==> src/rtl/imsic_pkg.sv <==
// Shared IMSIC definitions: seteipnum page offsets, MSI_INFO field layout and
// the valid hold/gap timing that sender and CSR-gate receiver must agree on.
package imsic_pkg;

    localparam logic [11:0] SETEIPNUM_LE_OFF = 12'h000;
    localparam logic [11:0] SETEIPNUM_BE_OFF = 12'h004;

    typedef enum logic [1:0] {
        ST_IDLE,
        ST_ASSERT,
        ST_GAP
    } msi_state_e;

    // Receiver needs 2 sync flops + eid_vld_dly stages + 1 edge-detect stage.
    function automatic int hold_cycles(input int eid_vld_dly);
        return eid_vld_dly + 3;
    endfunction

    function automatic int gap_cycles(input int eid_vld_dly);
        return eid_vld_dly + 4;
    endfunction

    function automatic logic [31:0] bswap32(input logic [31:0] d);
        return {d[7:0], d[15:8], d[23:16], d[31:24]};
    endfunction

    function automatic logic [31:0] field_mask(input int w);
        return (32'd1 << w) - 32'd1;
    endfunction

    // MSI_INFO = {hart, file, id}, hart in the MSBs.
    function automatic logic [31:0] msi_pack(input logic [31:0] hart,
                                             input logic [31:0] file,
                                             input logic [31:0] id,
                                             input int          file_w,
                                             input int          src_w);
        return (hart << (file_w + src_w))
             | ((file & field_mask(file_w)) << src_w)
             | (id & field_mask(src_w));
    endfunction

    function automatic logic [31:0] msi_hart(input logic [31:0] info,
                                             input int          file_w,
                                             input int          src_w);
        return info >> (file_w + src_w);
    endfunction

    function automatic logic [31:0] msi_file(input logic [31:0] info,
                                             input int          file_w,
                                             input int          src_w);
        return (info >> src_w) & field_mask(file_w);
    endfunction

    function automatic logic [31:0] msi_id(input logic [31:0] info,
                                           input int          src_w);
        return info & field_mask(src_w);
    endfunction

endpackage

==> src/rtl/imsic_msi_fifo.sv <==
// Synchronous FIFO buffering decoded MSI requests between bus and replay FSM.
// Read data is the current head (show-ahead); pointers wrap modulo DEPTH.
module imsic_msi_fifo #(
    parameter int WIDTH = 10,
    parameter int DEPTH = 4,
    localparam int PTR_W = $clog2(DEPTH),
    localparam int CNT_W = $clog2(DEPTH) + 1
) (
    input  logic             clk,
    input  logic             rst,
    input  logic             push,
    input  logic [WIDTH-1:0] wdata,
    input  logic             pop,
    output logic [WIDTH-1:0] rdata,
    output logic             full,
    output logic             empty,
    output logic [CNT_W-1:0] count
);

    logic [WIDTH-1:0] mem [DEPTH];
    logic [PTR_W-1:0] wr_ptr;
    logic [PTR_W-1:0] rd_ptr;
    logic             do_push;
    logic             do_pop;

    assign full    = (count == CNT_W'(DEPTH));
    assign empty   = (count == '0);
    assign do_push = push && !full;
    assign do_pop  = pop && !empty;
    assign rdata   = mem[rd_ptr];

    // NOTE: state registers use non-blocking (<=) so every flop samples the
    // pre-edge values of the others, matching real hardware.
    always_ff @(posedge clk) begin
        if (rst) begin
            wr_ptr <= '0;
            rd_ptr <= '0;
            count  <= '0;
        end else begin
            if (do_push) wr_ptr <= wr_ptr + 1'b1;
            if (do_pop)  rd_ptr <= rd_ptr + 1'b1;
            case ({do_push, do_pop})
                2'b10:   count <= count + 1'b1;
                2'b01:   count <= count - 1'b1;
                default: ;
            endcase
        end
    end

    // NOTE: the storage array is deliberately not reset; occupancy is tracked
    // by the pointers/count, so stale contents are never observed.
    always_ff @(posedge clk) begin
        if (do_push) mem[wr_ptr] <= wdata;
    end

endmodule

==> src/rtl/imsic_msi_sender.sv <==
// IMSIC MSI transmit side: decodes seteipnum writes, buffers them and replays
// each as a held msi_info_vld level followed by a quiet gap.
module imsic_msi_sender
    import imsic_pkg::*;
#(
    parameter int NR_INTP_FILES  = 7,
    parameter int NR_HARTS       = 4,
    parameter int NR_HARTS_WIDTH = 2,
    parameter int NR_SRC         = 32,
    parameter int EID_VLD_DLY    = 0,
    parameter int FIFO_DEPTH     = 4,
    localparam int NR_SRC_WIDTH    = $clog2(NR_SRC),
    localparam int INTP_FILE_WIDTH = $clog2(NR_INTP_FILES),
    localparam int MSI_INFO_WIDTH  = NR_HARTS_WIDTH + INTP_FILE_WIDTH + NR_SRC_WIDTH,
    localparam int ADDR_WIDTH      = NR_HARTS_WIDTH + INTP_FILE_WIDTH + 12
) (
    input  logic                      clk,
    input  logic                      rst,
    input  logic                      i_req_vld,
    output logic                      o_req_rdy,
    input  logic [ADDR_WIDTH-1:0]     i_req_addr,
    input  logic [31:0]               i_req_data,
    output logic [MSI_INFO_WIDTH-1:0] o_msi_info,
    output logic                      o_msi_info_vld,
    output logic                      o_drop,
    output logic                      o_busy
);

    localparam int HOLD_CYC = hold_cycles(EID_VLD_DLY);
    localparam int GAP_CYC  = gap_cycles(EID_VLD_DLY);
    localparam int TMR_W    = $clog2(GAP_CYC + 1);
    localparam int CNT_W    = $clog2(FIFO_DEPTH) + 1;

    logic [NR_HARTS_WIDTH-1:0]  req_hart;
    logic [INTP_FILE_WIDTH-1:0] req_file;
    logic [11:0]                req_off;
    logic [31:0]                req_id;
    logic                       off_ok;
    logic                       req_legal;
    logic                       hs;

    logic                       fifo_push;
    logic [MSI_INFO_WIDTH-1:0]  fifo_wdata;
    logic                       fifo_pop;
    logic [MSI_INFO_WIDTH-1:0]  fifo_rdata;
    logic                       fifo_full;
    logic                       fifo_empty;
    logic [CNT_W-1:0]           fifo_count;

    msi_state_e                 state;
    logic [TMR_W-1:0]           tmr;

    assign hs       = i_req_vld && o_req_rdy;
    assign req_hart = i_req_addr[ADDR_WIDTH-1 -: NR_HARTS_WIDTH];
    assign req_file = i_req_addr[12 +: INTP_FILE_WIDTH];
    assign req_off  = i_req_addr[11:0];

    // NOTE: every signal assigned in always_comb gets a default first, so no
    // path leaves it unassigned and no latch is inferred.
    always_comb begin
        req_id = i_req_data;
        off_ok = 1'b1;
        case (req_off)
            SETEIPNUM_LE_OFF: req_id = i_req_data;
            SETEIPNUM_BE_OFF: req_id = bswap32(i_req_data);
            default:          off_ok = 1'b0;
        endcase
    end

    // The id range check uses the full 32-bit value so 0x1_0005 cannot alias to 5.
    assign req_legal = off_ok
                    && (32'(req_file) < 32'(NR_INTP_FILES))
                    && (32'(req_hart) < 32'(NR_HARTS))
                    && (req_id != 32'd0)
                    && (req_id < 32'(NR_SRC));

    assign fifo_push  = hs && req_legal;
    assign fifo_wdata = MSI_INFO_WIDTH'(msi_pack(32'(req_hart), 32'(req_file), req_id,
                                                 INTP_FILE_WIDTH, NR_SRC_WIDTH));
    assign fifo_pop   = (state == ST_IDLE) && !fifo_empty;

    assign o_req_rdy = !fifo_full;
    assign o_busy    = (fifo_count != '0) || (state != ST_IDLE);

    imsic_msi_fifo #(
        .WIDTH (MSI_INFO_WIDTH),
        .DEPTH (FIFO_DEPTH)
    ) u_fifo (
        .clk   (clk),
        .rst   (rst),
        .push  (fifo_push),
        .wdata (fifo_wdata),
        .pop   (fifo_pop),
        .rdata (fifo_rdata),
        .full  (fifo_full),
        .empty (fifo_empty),
        .count (fifo_count)
    );

    // msi_info only changes on a pop, so it is stable through ASSERT and GAP.
    always_ff @(posedge clk) begin
        if (rst) begin
            state          <= ST_IDLE;
            tmr            <= '0;
            o_msi_info     <= '0;
            o_msi_info_vld <= 1'b0;
            o_drop         <= 1'b0;
        end else begin
            o_drop <= hs && !req_legal;
            case (state)
                ST_IDLE: begin
                    if (!fifo_empty) begin
                        o_msi_info     <= fifo_rdata;
                        o_msi_info_vld <= 1'b1;
                        tmr            <= TMR_W'(HOLD_CYC - 1);
                        state          <= ST_ASSERT;
                    end
                end
                ST_ASSERT: begin
                    if (tmr == '0) begin
                        o_msi_info_vld <= 1'b0;
                        tmr            <= TMR_W'(GAP_CYC - 1);
                        state          <= ST_GAP;
                    end else begin
                        tmr <= tmr - 1'b1;
                    end
                end
                ST_GAP: begin
                    if (tmr == '0) state <= ST_IDLE;
                    else           tmr   <= tmr - 1'b1;
                end
                default: state <= ST_IDLE;
            endcase
        end
    end

endmodule

==> config.mk <==
export PLATFORM = ihp-sg13g2
export DESIGN_NAME = imsic_msi_sender
export DESIGN_NICKNAME = d
export VERILOG_FILES = /design/src/rtl/imsic_pkg.sv /design/src/rtl/imsic_msi_fifo.sv /design/src/rtl/imsic_msi_sender.sv
export SDC_FILE = /design/constraint.sdc
export NUM_CORES = 1
export LEC_CHECK = 0
export ABC_AREA = 1
export BUFFER_PORTS_ARGS = -buffer_cell sg13g2_buf_2
export CAP_MARGIN = 10
export CORE_UTILIZATION = 60
export CTS_CLUSTER_DIAMETER = 80
export DETAILED_ROUTE_END_ITERATION = 6
export HOLD_SLACK_MARGIN = 0.15
export PLACE_DENSITY_LB_ADDON = 0.1
export SLEW_MARGIN = 20
export SYNTH_ARGS = -nofsm -noshare
export SYNTH_HDL_FRONTEND = slang
export SYNTH_SLANG_ARGS = --single-unit
==> constraint.sdc <==
create_clock -name clk -period 2.1 [get_ports clk]
set_input_delay 0.21 -clock clk [delete_from_list [all_inputs] [get_ports clk]]
set_output_delay 0.21 -clock clk [all_outputs]
set_load 0.03 [all_outputs]
==> ihp-sg13g2_excerpts/config.mk <==
# Some lines of ihp-sg13g2/config.mk
# The design's config.mk overrides what is set with ?=.
export DONT_USE_CELLS += \
sg13g2_lgcp_1 \
sg13g2_sighold \
sg13g2_slgcp_1 \
sg13g2_dfrbp_2
export CORE_MARGIN ?= 17.5
export PLACE_DENSITY ?= 0.65
export MIN_ROUTING_LAYER    ?= Metal2
export MAX_ROUTING_LAYER    ?= Metal5
==> ihp-sg13g2_excerpts/tech.lef <==
# Some lines of ihp-sg13g2/lef/sg13g2_tech.lef
LAYER Metal2
  TYPE ROUTING ;
  DIRECTION VERTICAL ;
  PITCH 0.48 ;
  WIDTH 0.20 ;
END Metal2
LAYER Metal3
  TYPE ROUTING ;
  DIRECTION HORIZONTAL ;
  PITCH 0.42 ;
  WIDTH 0.20 ;
END Metal3
LAYER Metal4
  TYPE ROUTING ;
  DIRECTION VERTICAL ;
  PITCH 0.48 ;
  WIDTH 0.20 ;
END Metal4
LAYER Metal5
  TYPE ROUTING ;
  DIRECTION HORIZONTAL ;
  PITCH 0.42 ;
  WIDTH 0.20 ;
END Metal5
# Some lines of ihp-sg13g2/lef/sg13g2_stdcell.lef
SITE CoreSite
  CLASS CORE ;
  SIZE 0.48 BY 3.78 ;
END CoreSite
==> ihp-sg13g2_excerpts/setRC.tcl <==
# Some lines of ihp-sg13g2/setRC.tcl
# Resistance in kohm and capacitance in pF, per um of wire. Final timing uses extracted values instead.
set_layer_rc -layer Metal2 -resistance 2.53519E-03 -capacitance 1.69121E-04
set_layer_rc -layer Metal3 -resistance 1.54329E-03 -capacitance 1.82832E-04
set_layer_rc -layer Metal4 -resistance 6.31424E-04 -capacitance 1.66454E-04
set_layer_rc -layer Metal5 -resistance 6.84051E-04 -capacitance 8.57431E-05
set_wire_rc -signal -resistance 2.07259E-03 -capacitance 1.73072E-04
set_wire_rc -clock -resistance 2.48603E-03 -capacitance 1.44812E-04
==> ihp-sg13g2_excerpts/cells.lib <==
/* Parts of the Liberty data used for synthesis and timing (excerpt, values as in the source). It
   holds, for a selection of cell families, the type with the most total area after synthesis. Some
   cells of the worst setup path after synthesis are included. Delay tables are given for some arcs
   of that path. Other cells, attributes and tables are omitted. */
/* ihp-sg13g2/lib/sg13g2_stdcell_typ_1p20V_25C.lib */
library (sg13g2_stdcell_typ_1p20V_25C) {
  delay_model : table_lookup;
  capacitive_load_unit (1,pf);
  leakage_power_unit : "1pW";
  time_unit : "1ns";
  voltage_unit : "1V";
  nom_temperature : 25;
  nom_voltage : 1.2;
  operating_conditions (sg13g2_stdcell_typ_1p20V_25C) {
    process : 1;
    temperature : 25;
    voltage : 1.2;
  }
  lu_table_template (TIMING_DELAY_7x7ds1) {
    variable_1 : input_net_transition;
    variable_2 : total_output_net_capacitance;
  }
  cell (sg13g2_a21oi_1) {
    area : 9.072;
    cell_leakage_power : 114.477;
    pin (Y) {
      direction : "output";
      function : "!((A1*A2)+B1)";
    }
    pin (A1) {
      direction : "input";
      capacitance : 0.00301392;
      rise_capacitance : 0.00298592;
      fall_capacitance : 0.00304192;
    }
    pin (A2) {
      direction : "input";
      capacitance : 0.00304949;
      rise_capacitance : 0.00309582;
      fall_capacitance : 0.00300316;
    }
    pin (B1) {
      direction : "input";
      capacitance : 0.00287829;
      rise_capacitance : 0.0029488;
      fall_capacitance : 0.00280779;
    }
  }
  cell (sg13g2_buf_4) {
    area : 14.5152;
    pin (X) {
      direction : "output";
      function : "A";
      timing () {
        related_pin : "A";
        timing_sense : positive_unate;
        timing_type : combinational;
        cell_fall (TIMING_DELAY_7x7ds1) {
          index_1 ("0.0186, 0.0966, 0.174, 0.3294, 0.6408, 1.263, 2.5074");
          index_2 ("0.001, 0.0936, 0.156, 0.2592, 0.432, 0.72, 1.2");
          values ( \
            "0.0624446, 0.126646, 0.162059, 0.219971, 0.3164, 0.47678, 0.744084", \
            "0.0998451, 0.165055, 0.200625, 0.258456, 0.354944, 0.515315, 0.782426", \
            "0.124525, 0.191821, 0.227359, 0.285247, 0.381483, 0.541902, 0.809068", \
            "0.159644, 0.231784, 0.267445, 0.325087, 0.421314, 0.581694, 0.848629", \
            "0.206049, 0.287523, 0.324136, 0.381138, 0.476863, 0.636349, 0.903047", \
            "0.260422, 0.356317, 0.393672, 0.451581, 0.546171, 0.704788, 0.970741", \
            "0.316414, 0.433542, 0.476436, 0.536923, 0.632485, 0.792146, 1.05667" \
          );
        }
      }
    }
    pin (A) {
      direction : "input";
      capacitance : 0.00370215;
      rise_capacitance : 0.0038592;
      fall_capacitance : 0.00354511;
    }
  }
  cell (sg13g2_dfrbpq_1) {
    area : 48.9888;
    cell_leakage_power : 510.516;
    pin (Q) {
      direction : "output";
      function : "IQ";
    }
    pin (CLK) {
      direction : "input";
      capacitance : 0.00276968;
      rise_capacitance : 0.00296935;
      fall_capacitance : 0.00253673;
    }
    pin (D) {
      direction : "input";
      capacitance : 0.00141962;
      rise_capacitance : 0.00140953;
      fall_capacitance : 0.00142972;
    }
    pin (RESET_B) {
      direction : "input";
      capacitance : 0.00508666;
      rise_capacitance : 0.00509659;
      fall_capacitance : 0.00507838;
    }
    ff (IQ,IQN) {
      clear : "RESET_B'";
      clocked_on : "CLK";
      next_state : "D";
    }
  }
  cell (sg13g2_nand2_1) {
    area : 7.2576;
    cell_leakage_power : 81.2456;
    pin (Y) {
      direction : "output";
      function : "!(A*B)";
    }
    pin (A) {
      direction : "input";
      capacitance : 0.00288593;
      rise_capacitance : 0.00292764;
      fall_capacitance : 0.00284422;
    }
    pin (B) {
      direction : "input";
      capacitance : 0.00297812;
      rise_capacitance : 0.00309603;
      fall_capacitance : 0.0028602;
    }
  }
  cell (sg13g2_nand2_2) {
    area : 10.8864;
    pin (Y) {
      direction : "output";
      function : "!(A*B)";
      timing () {
        related_pin : "A";
        timing_sense : negative_unate;
        timing_type : combinational;
        cell_fall (TIMING_DELAY_7x7ds1) {
          index_1 ("0.0186, 0.0966, 0.174, 0.3294, 0.6408, 1.263, 2.5074");
          index_2 ("0.001, 0.0468, 0.078, 0.1296, 0.216, 0.36, 0.6");
          values ( \
            "0.027759, 0.128487, 0.194985, 0.3049, 0.488909, 0.795165, 1.30555", \
            "0.0486642, 0.169885, 0.237191, 0.347275, 0.531201, 0.837848, 1.34838", \
            "0.0604594, 0.205843, 0.277278, 0.388975, 0.572965, 0.879277, 1.39052", \
            "0.0763355, 0.262417, 0.345925, 0.467489, 0.655471, 0.962134, 1.4726", \
            "0.099341, 0.346731, 0.452737, 0.598365, 0.809961, 1.12933, 1.64114", \
            "0.131764, 0.467953, 0.607116, 0.796369, 1.05556, 1.42464, 1.97195", \
            "0.178595, 0.631576, 0.82412, 1.07624, 1.41814, 1.88283, 2.53313" \
          );
        }
      }
    }
    pin (A) {
      direction : "input";
      capacitance : 0.00559162;
      rise_capacitance : 0.00568422;
      fall_capacitance : 0.00549903;
    }
    pin (B) {
      direction : "input";
      capacitance : 0.00571313;
      rise_capacitance : 0.00595231;
      fall_capacitance : 0.00547395;
    }
  }
  cell (sg13g2_nor2_2) {
    area : 10.8864;
    pin (Y) {
      direction : "output";
      function : "!(A+B)";
      timing () {
        related_pin : "B";
        timing_sense : negative_unate;
        timing_type : combinational;
        cell_rise (TIMING_DELAY_7x7ds1) {
          index_1 ("0.0186, 0.0966, 0.174, 0.3294, 0.6408, 1.263, 2.5074");
          index_2 ("0.001, 0.0234, 0.039, 0.0648, 0.108, 0.18, 0.3");
          values ( \
            "0.0310609, 0.0993172, 0.144975, 0.219761, 0.344584, 0.552478, 0.899323", \
            "0.0515849, 0.133242, 0.179925, 0.255235, 0.380412, 0.588677, 0.935714", \
            "0.062146, 0.161613, 0.212425, 0.289809, 0.415365, 0.623506, 0.970105", \
            "0.0767924, 0.204997, 0.266687, 0.354271, 0.486423, 0.696637, 1.04305", \
            "0.0960221, 0.26652, 0.346924, 0.456857, 0.612191, 0.839146, 1.19266", \
            "0.121341, 0.34647, 0.454533, 0.599503, 0.797765, 1.07213, 1.46405", \
            "0.153764, 0.45101, 0.594452, 0.790402, 1.05603, 1.41106, 1.90204" \
          );
        }
      }
    }
    pin (A) {
      direction : "input";
      capacitance : 0.00580332;
      rise_capacitance : 0.0057576;
      fall_capacitance : 0.00584904;
    }
    pin (B) {
      direction : "input";
      capacitance : 0.00560432;
      rise_capacitance : 0.00575112;
      fall_capacitance : 0.00545751;
    }
  }
  cell (sg13g2_o21ai_1) {
    area : 9.072;
    cell_leakage_power : 126.64;
    pin (Y) {
      direction : "output";
      function : "!((A1+A2)*B1)";
    }
    pin (A1) {
      direction : "input";
      capacitance : 0.00337155;
      rise_capacitance : 0.00346418;
      fall_capacitance : 0.00327892;
    }
    pin (A2) {
      direction : "input";
      capacitance : 0.0033406;
      rise_capacitance : 0.00352754;
      fall_capacitance : 0.00315366;
    }
    pin (B1) {
      direction : "input";
      capacitance : 0.00320963;
      rise_capacitance : 0.00329962;
      fall_capacitance : 0.00311964;
    }
  }
}
Cells and area after synthesis, for the excerpt's cell types
{"cell_type": "dfrbpq_1", "count": 64, "total_area_um2": 3135.3}
{"cell_type": "nand2_1", "count": 71, "total_area_um2": 515.3}
{"cell_type": "o21ai_1", "count": 53, "total_area_um2": 480.8}
{"cell_type": "a21oi_1", "count": 31, "total_area_um2": 281.2}
{"cell_type": "nand2_2", "count": 7, "total_area_um2": 76.2}
{"cell_type": "buf_4", "count": 4, "total_area_um2": 58.1}
{"cell_type": "nor2_2", "count": 4, "total_area_um2": 43.5}
{"cell_type": "other types (17)", "count": 145, "total_area_um2": 1280.6}
{"cell_type": "total", "count": 379, "total_area_um2": 5871.0}

Worst setup path after synthesis, arc by arc
Ideal clock, no wire load.
{"block": "synth_path_start", "kind": "input to register", "input_arrival_ns": 0.2100}
{"cell_type": "nor2_2", "pins": "A->Y", "edges": "fall->rise", "input_slew_ns": 0.0000, "load_cap_pF": 0.0060, "arc_delay_ns": 0.0482}
{"cell_type": "nand2_2", "pins": "B->Y", "edges": "rise->fall", "input_slew_ns": 0.0403, "load_cap_pF": 0.0077, "arc_delay_ns": 0.0553}
{"cell_type": "nor2b_2", "pins": "A->Y", "edges": "fall->rise", "input_slew_ns": 0.0389, "load_cap_pF": 0.0280, "arc_delay_ns": 0.1185}
{"cell_type": "nand2_2", "pins": "B->Y", "edges": "rise->fall", "input_slew_ns": 0.1330, "load_cap_pF": 0.0143, "arc_delay_ns": 0.0988}
{"cell_type": "nand2b_1", "pins": "B->Y", "edges": "fall->rise", "input_slew_ns": 0.0696, "load_cap_pF": 0.0057, "arc_delay_ns": 0.0591}
{"cell_type": "nand2_2", "pins": "A->Y", "edges": "rise->fall", "input_slew_ns": 0.0472, "load_cap_pF": 0.0182, "arc_delay_ns": 0.0760}
{"cell_type": "nor2b_1", "pins": "B_N->Y", "edges": "fall->fall", "input_slew_ns": 0.0692, "load_cap_pF": 0.0028, "arc_delay_ns": 0.0851}
{"cell_type": "nand2_1", "pins": "A->Y", "edges": "fall->rise", "input_slew_ns": 0.0247, "load_cap_pF": 0.0059, "arc_delay_ns": 0.0388}
{"cell_type": "nand3_1", "pins": "A->Y", "edges": "rise->fall", "input_slew_ns": 0.0396, "load_cap_pF": 0.0168, "arc_delay_ns": 0.1493}
{"cell_type": "nor2_2", "pins": "B->Y", "edges": "fall->rise", "input_slew_ns": 0.1607, "load_cap_pF": 0.0173, "arc_delay_ns": 0.1305}
{"cell_type": "nand2_2", "pins": "A->Y", "edges": "rise->fall", "input_slew_ns": 0.1104, "load_cap_pF": 0.0099, "arc_delay_ns": 0.0753}
{"cell_type": "buf_4", "pins": "A->X", "edges": "fall->fall", "input_slew_ns": 0.0570, "load_cap_pF": 0.0315, "arc_delay_ns": 0.1022}
{"cell_type": "o21ai_1", "pins": "A2->Y", "edges": "fall->rise", "input_slew_ns": 0.0396, "load_cap_pF": 0.0014, "arc_delay_ns": 0.0693}
{"block": "synth_capture", "arrival_ns": 1.3165, "required_ns": 1.9728, "path_slack_ns": 0.6563}

==> impl_metrics.env <==
export IMPL_status="complete, but fails checks"
export IMPL_failed_checks="max-fanout violations"
export IMPL_endpoint="u_fifo.mem[0][1]"
export IMPL_num_tap_cells=0
export IMPL_dp_cells=511
export IMPL_final_max_slew_viol_count=0
export IMPL_r2r_end="u_fifo.mem[0][1]"
export IMPL_die_w_um=134
export IMPL_drt_first_iter_violations=182
export IMPL_reg2reg_from="u_fifo.count[0]"
export IMPL_start_util=0.631
export IMPL_placementRows=25
export IMPL_period_minus_slack_ns=1.76
export IMPL_synthSimpleGateAreaFrac=0.220
export IMPL_synth_lib_cells_used_distinct=24
export IMPL_drv_fanout=1
export IMPL_fin_skew_ns=0.00206
export IMPL_critPathMaxFanout=8
export IMPL_powerDensity_mw_per_mm2=494
export IMPL_post_place_ws_ns=0.182
export IMPL_setup_violations=0
export IMPL_cts_tree="built"
export IMPL_final_nets=588
export IMPL_synth_seq_cells=64
export IMPL_synthTopCellsByArea="dfrbpq_1, nand2_1, o21ai_1"
export IMPL_grt_overflow_total=0
export IMPL_max_slew_worst_pin_slew_ns=0.248
export IMPL_drt_vias_per_instance=5.43
export IMPL_io_buffers=65
export IMPL_rsz0062_at_grt="false"
export IMPL_globalRouteTotalUtil=0.0885
export IMPL_die_height_um=134
export IMPL_vias=2902
export IMPL_synth_comb_area_leader="simple AND/OR/NAND/NOR gates"
export IMPL_synth_xor_area_frac=0.00247
export IMPL_setup_worst_path_start="i_req_addr[12]"
export IMPL_cap_violations=0
export IMPL_path_clk_slew_ns=0.03
export IMPL_hold_viol_final=0
export IMPL_design_core_area_mm2=0.00930
export IMPL_r2r_slack_ns=0.62
export IMPL_cts_buffer_depth=2
export IMPL_dp_hpwl_um=8740
export IMPL_routed_wl_um=11100
export IMPL_ys_seq_area_frac=0.534
export IMPL_diodes=0
export IMPL_start_kind="input pin"
export IMPL_crit_type="in -> reg"
export IMPL_fin_crit_sh=0.838
export IMPL_cts_sinks=64
export IMPL_setup_tns_ns=0
export IMPL_clock_latency_ns=0.32
export IMPL_synth_top_cell_by_area="dfrbpq_1"
export IMPL_grt_first_pass_wirelength_um=17900
export IMPL_root_buffer="buf_4"
export IMPL_grt_start_max_net_pins=17
export IMPL_nFillCells=417
export IMPL_drc_errors=0
export IMPL_drive_gt1_frac=0.184
export IMPL_cts_resized=0
export IMPL_netlist_area_mm2=0.00587
export IMPL_synthMuxAreaShare=0.0309
export IMPL_critPathCaptureType="flop"
export IMPL_synth_compound_area_frac=0.148
export IMPL_post_drt_wl_per_cell_um=20.8
export IMPL_area_growth_syn_to_layout_pct=26.1
export IMPL_final_setup_worst_slack_ns=0.341
export IMPL_cts_buffers=17
export IMPL_firstDrtPassIters=4
export IMPL_worst_ep_required_time_ns=2.29
export IMPL_min_path_type="in -> reg"
export IMPL_antenna_found_initial=0
export IMPL_dieArea_mm2=0.0179
export IMPL_vdd_drop_max_mv=5.52
export IMPL_yosysWarnings=1
export IMPL_first_global_vias=2969
export IMPL_crit_arrival_ns=1.95
export IMPL_instances_no_fill=534
export IMPL_htree_levels=4
export IMPL_p_leak_nw=157
export IMPL_reg2regPathDepth=9
export IMPL_fmax_mhz=568
export IMPL_slew_headroom=0.901
export IMPL_synth_top_area_frac=0.534
export IMPL_power_mw=3.65
export IMPL_finalWeightedCongestion=0.588
export IMPL_ioPinCount=66
export IMPL_synth_cells=379
export IMPL_syn_avg_cell_area_um2=15.5
export IMPL_ant_nets=0
## power by group
group          total, mW  internal, mW  switching, mW
Combinational      0.829         0.300          0.529
Clock              0.888         0.572          0.316
Sequential          1.94          1.87         0.0630
## registers in the layout (all words and copies together) (netlist names)
| signal | cells |
|---|---|
| u_fifo.mem | 40 |
| state | 2 |
| o_msi_info_vld | 1 |
| u_fifo.rd_ptr | 2 |
| tmr | 3 |
| u_fifo.wr_ptr | 2 |
| o_drop | 1 |
| o_msi_info | 10 |
| u_fifo.count | 3 |
## how the worst min path moves through the flow
| stage | end | startpoint | cells after the start |
|---|---|---|---|
| 6_report | u_fifo.mem[2][6] | i_req_addr[13] | 3 |
| 5_1_grt | u_fifo.mem[2][6] | i_req_addr[13] | 3 |
| 4_1_cts | u_fifo.mem[2][9] | i_req_addr[16] | 3 |
| 3_5_place_dp | u_fifo.mem[3][7] | u_fifo.mem[3][7] | 2 |
| 3_3_place_gp | u_fifo.mem[3][9] | u_fifo.mem[3][9] | 2 |
| 2_1_floorplan | tmr[2] | tmr[2] | 1 |
## repair_timing
action | 4_1_cts | 5_1_grt
hold buffers | 5 | 1
endpoints found under the hold margin | 15 | 1
setup buffers | 0 | 0
## metal layers
layer / track usage / up-vias / wire, um
Metal5: 0 / - / 0
Metal3: 0.141 / 63 / 4690
Metal2: 0.222 / 1275 / 6120
Metal4: 0.000525 / 0 / 274
Metal1: - / 1564 / -
## cells by family (layout without fill, tap and decap cells)
logic type	Yosys count	after routing
simple gates	154	154
compound gates	94	94
flops	64	64
buf+inv	55	147
mux	10	10
other cells	1	64
xor+xnor	1	1
## worst max-delay path, stage by stage
cell	delay, ns
dlygate4sd3_1	0.36
buf_2	0.08
nand3_1	0.07
nand3b_1	0.10
nor2_1	0.10
nand2_1	0.07
nor2b_1	0.09
nand3_1	0.21
nor2_1	0.13
nand2_1	0.24
buf_2	0.18
o21ai_1	0.11
## Yosys cell counts, drive strengths merged
cell type	count
a21oi	31
a22oi	10
and3	1
buf	17
dfrbpq	64
inv	38
mux2	10
nand2	78
nand2b	12
nand3	13
nand3b	4
nor2	24
nor2b	6
nor3	7
nor4	9
o21ai	53
tiehi	1
xnor2	1
## cell usage in the layout (no fill, tap or decap), drive strengths merged
cell | synthesis | routed
a21oi | 31 | 31
a22oi | 10 | 10
and3 | 1 | 1
buf | 17 | 103
dfrbpq | 64 | 64
dlygate4sd3 | 0 | 6
inv | 38 | 38
mux2 | 10 | 10
nand2 | 78 | 78
nand2b | 12 | 12
nand3 | 13 | 13
nand3b | 4 | 4
nor2 | 24 | 24
nor2b | 6 | 6
nor3 | 7 | 7
nor4 | 9 | 9
o21ai | 53 | 53
tiehi | 1 | 64
xnor2 | 1 | 1
## through the flow
stage	hold slack [ns]	area (um^2)	util
global route	0.159	7400	0.796
detailed placement	0.280	6910	0.744
finish	0.162	7400	0.796
floorplan	0.264	6330	-
global placement	0.276	6910	0.744
CTS	0.150	7390	0.795
## layout make-up
type | count | area (um^2) | area share
Inverter | 38 | 209 | 0.0282
Tie cell | 64 | 464 | 0.0627
Timing Repair Buffer | 92 | 844 | 0.114
Clock buffer | 17 | 392 | 0.0529
Multi-Input combinational cell | 259 | 2360 | 0.319
Sequential cell | 64 | 3140 | 0.423
Power figures use the tool's default switching activity.
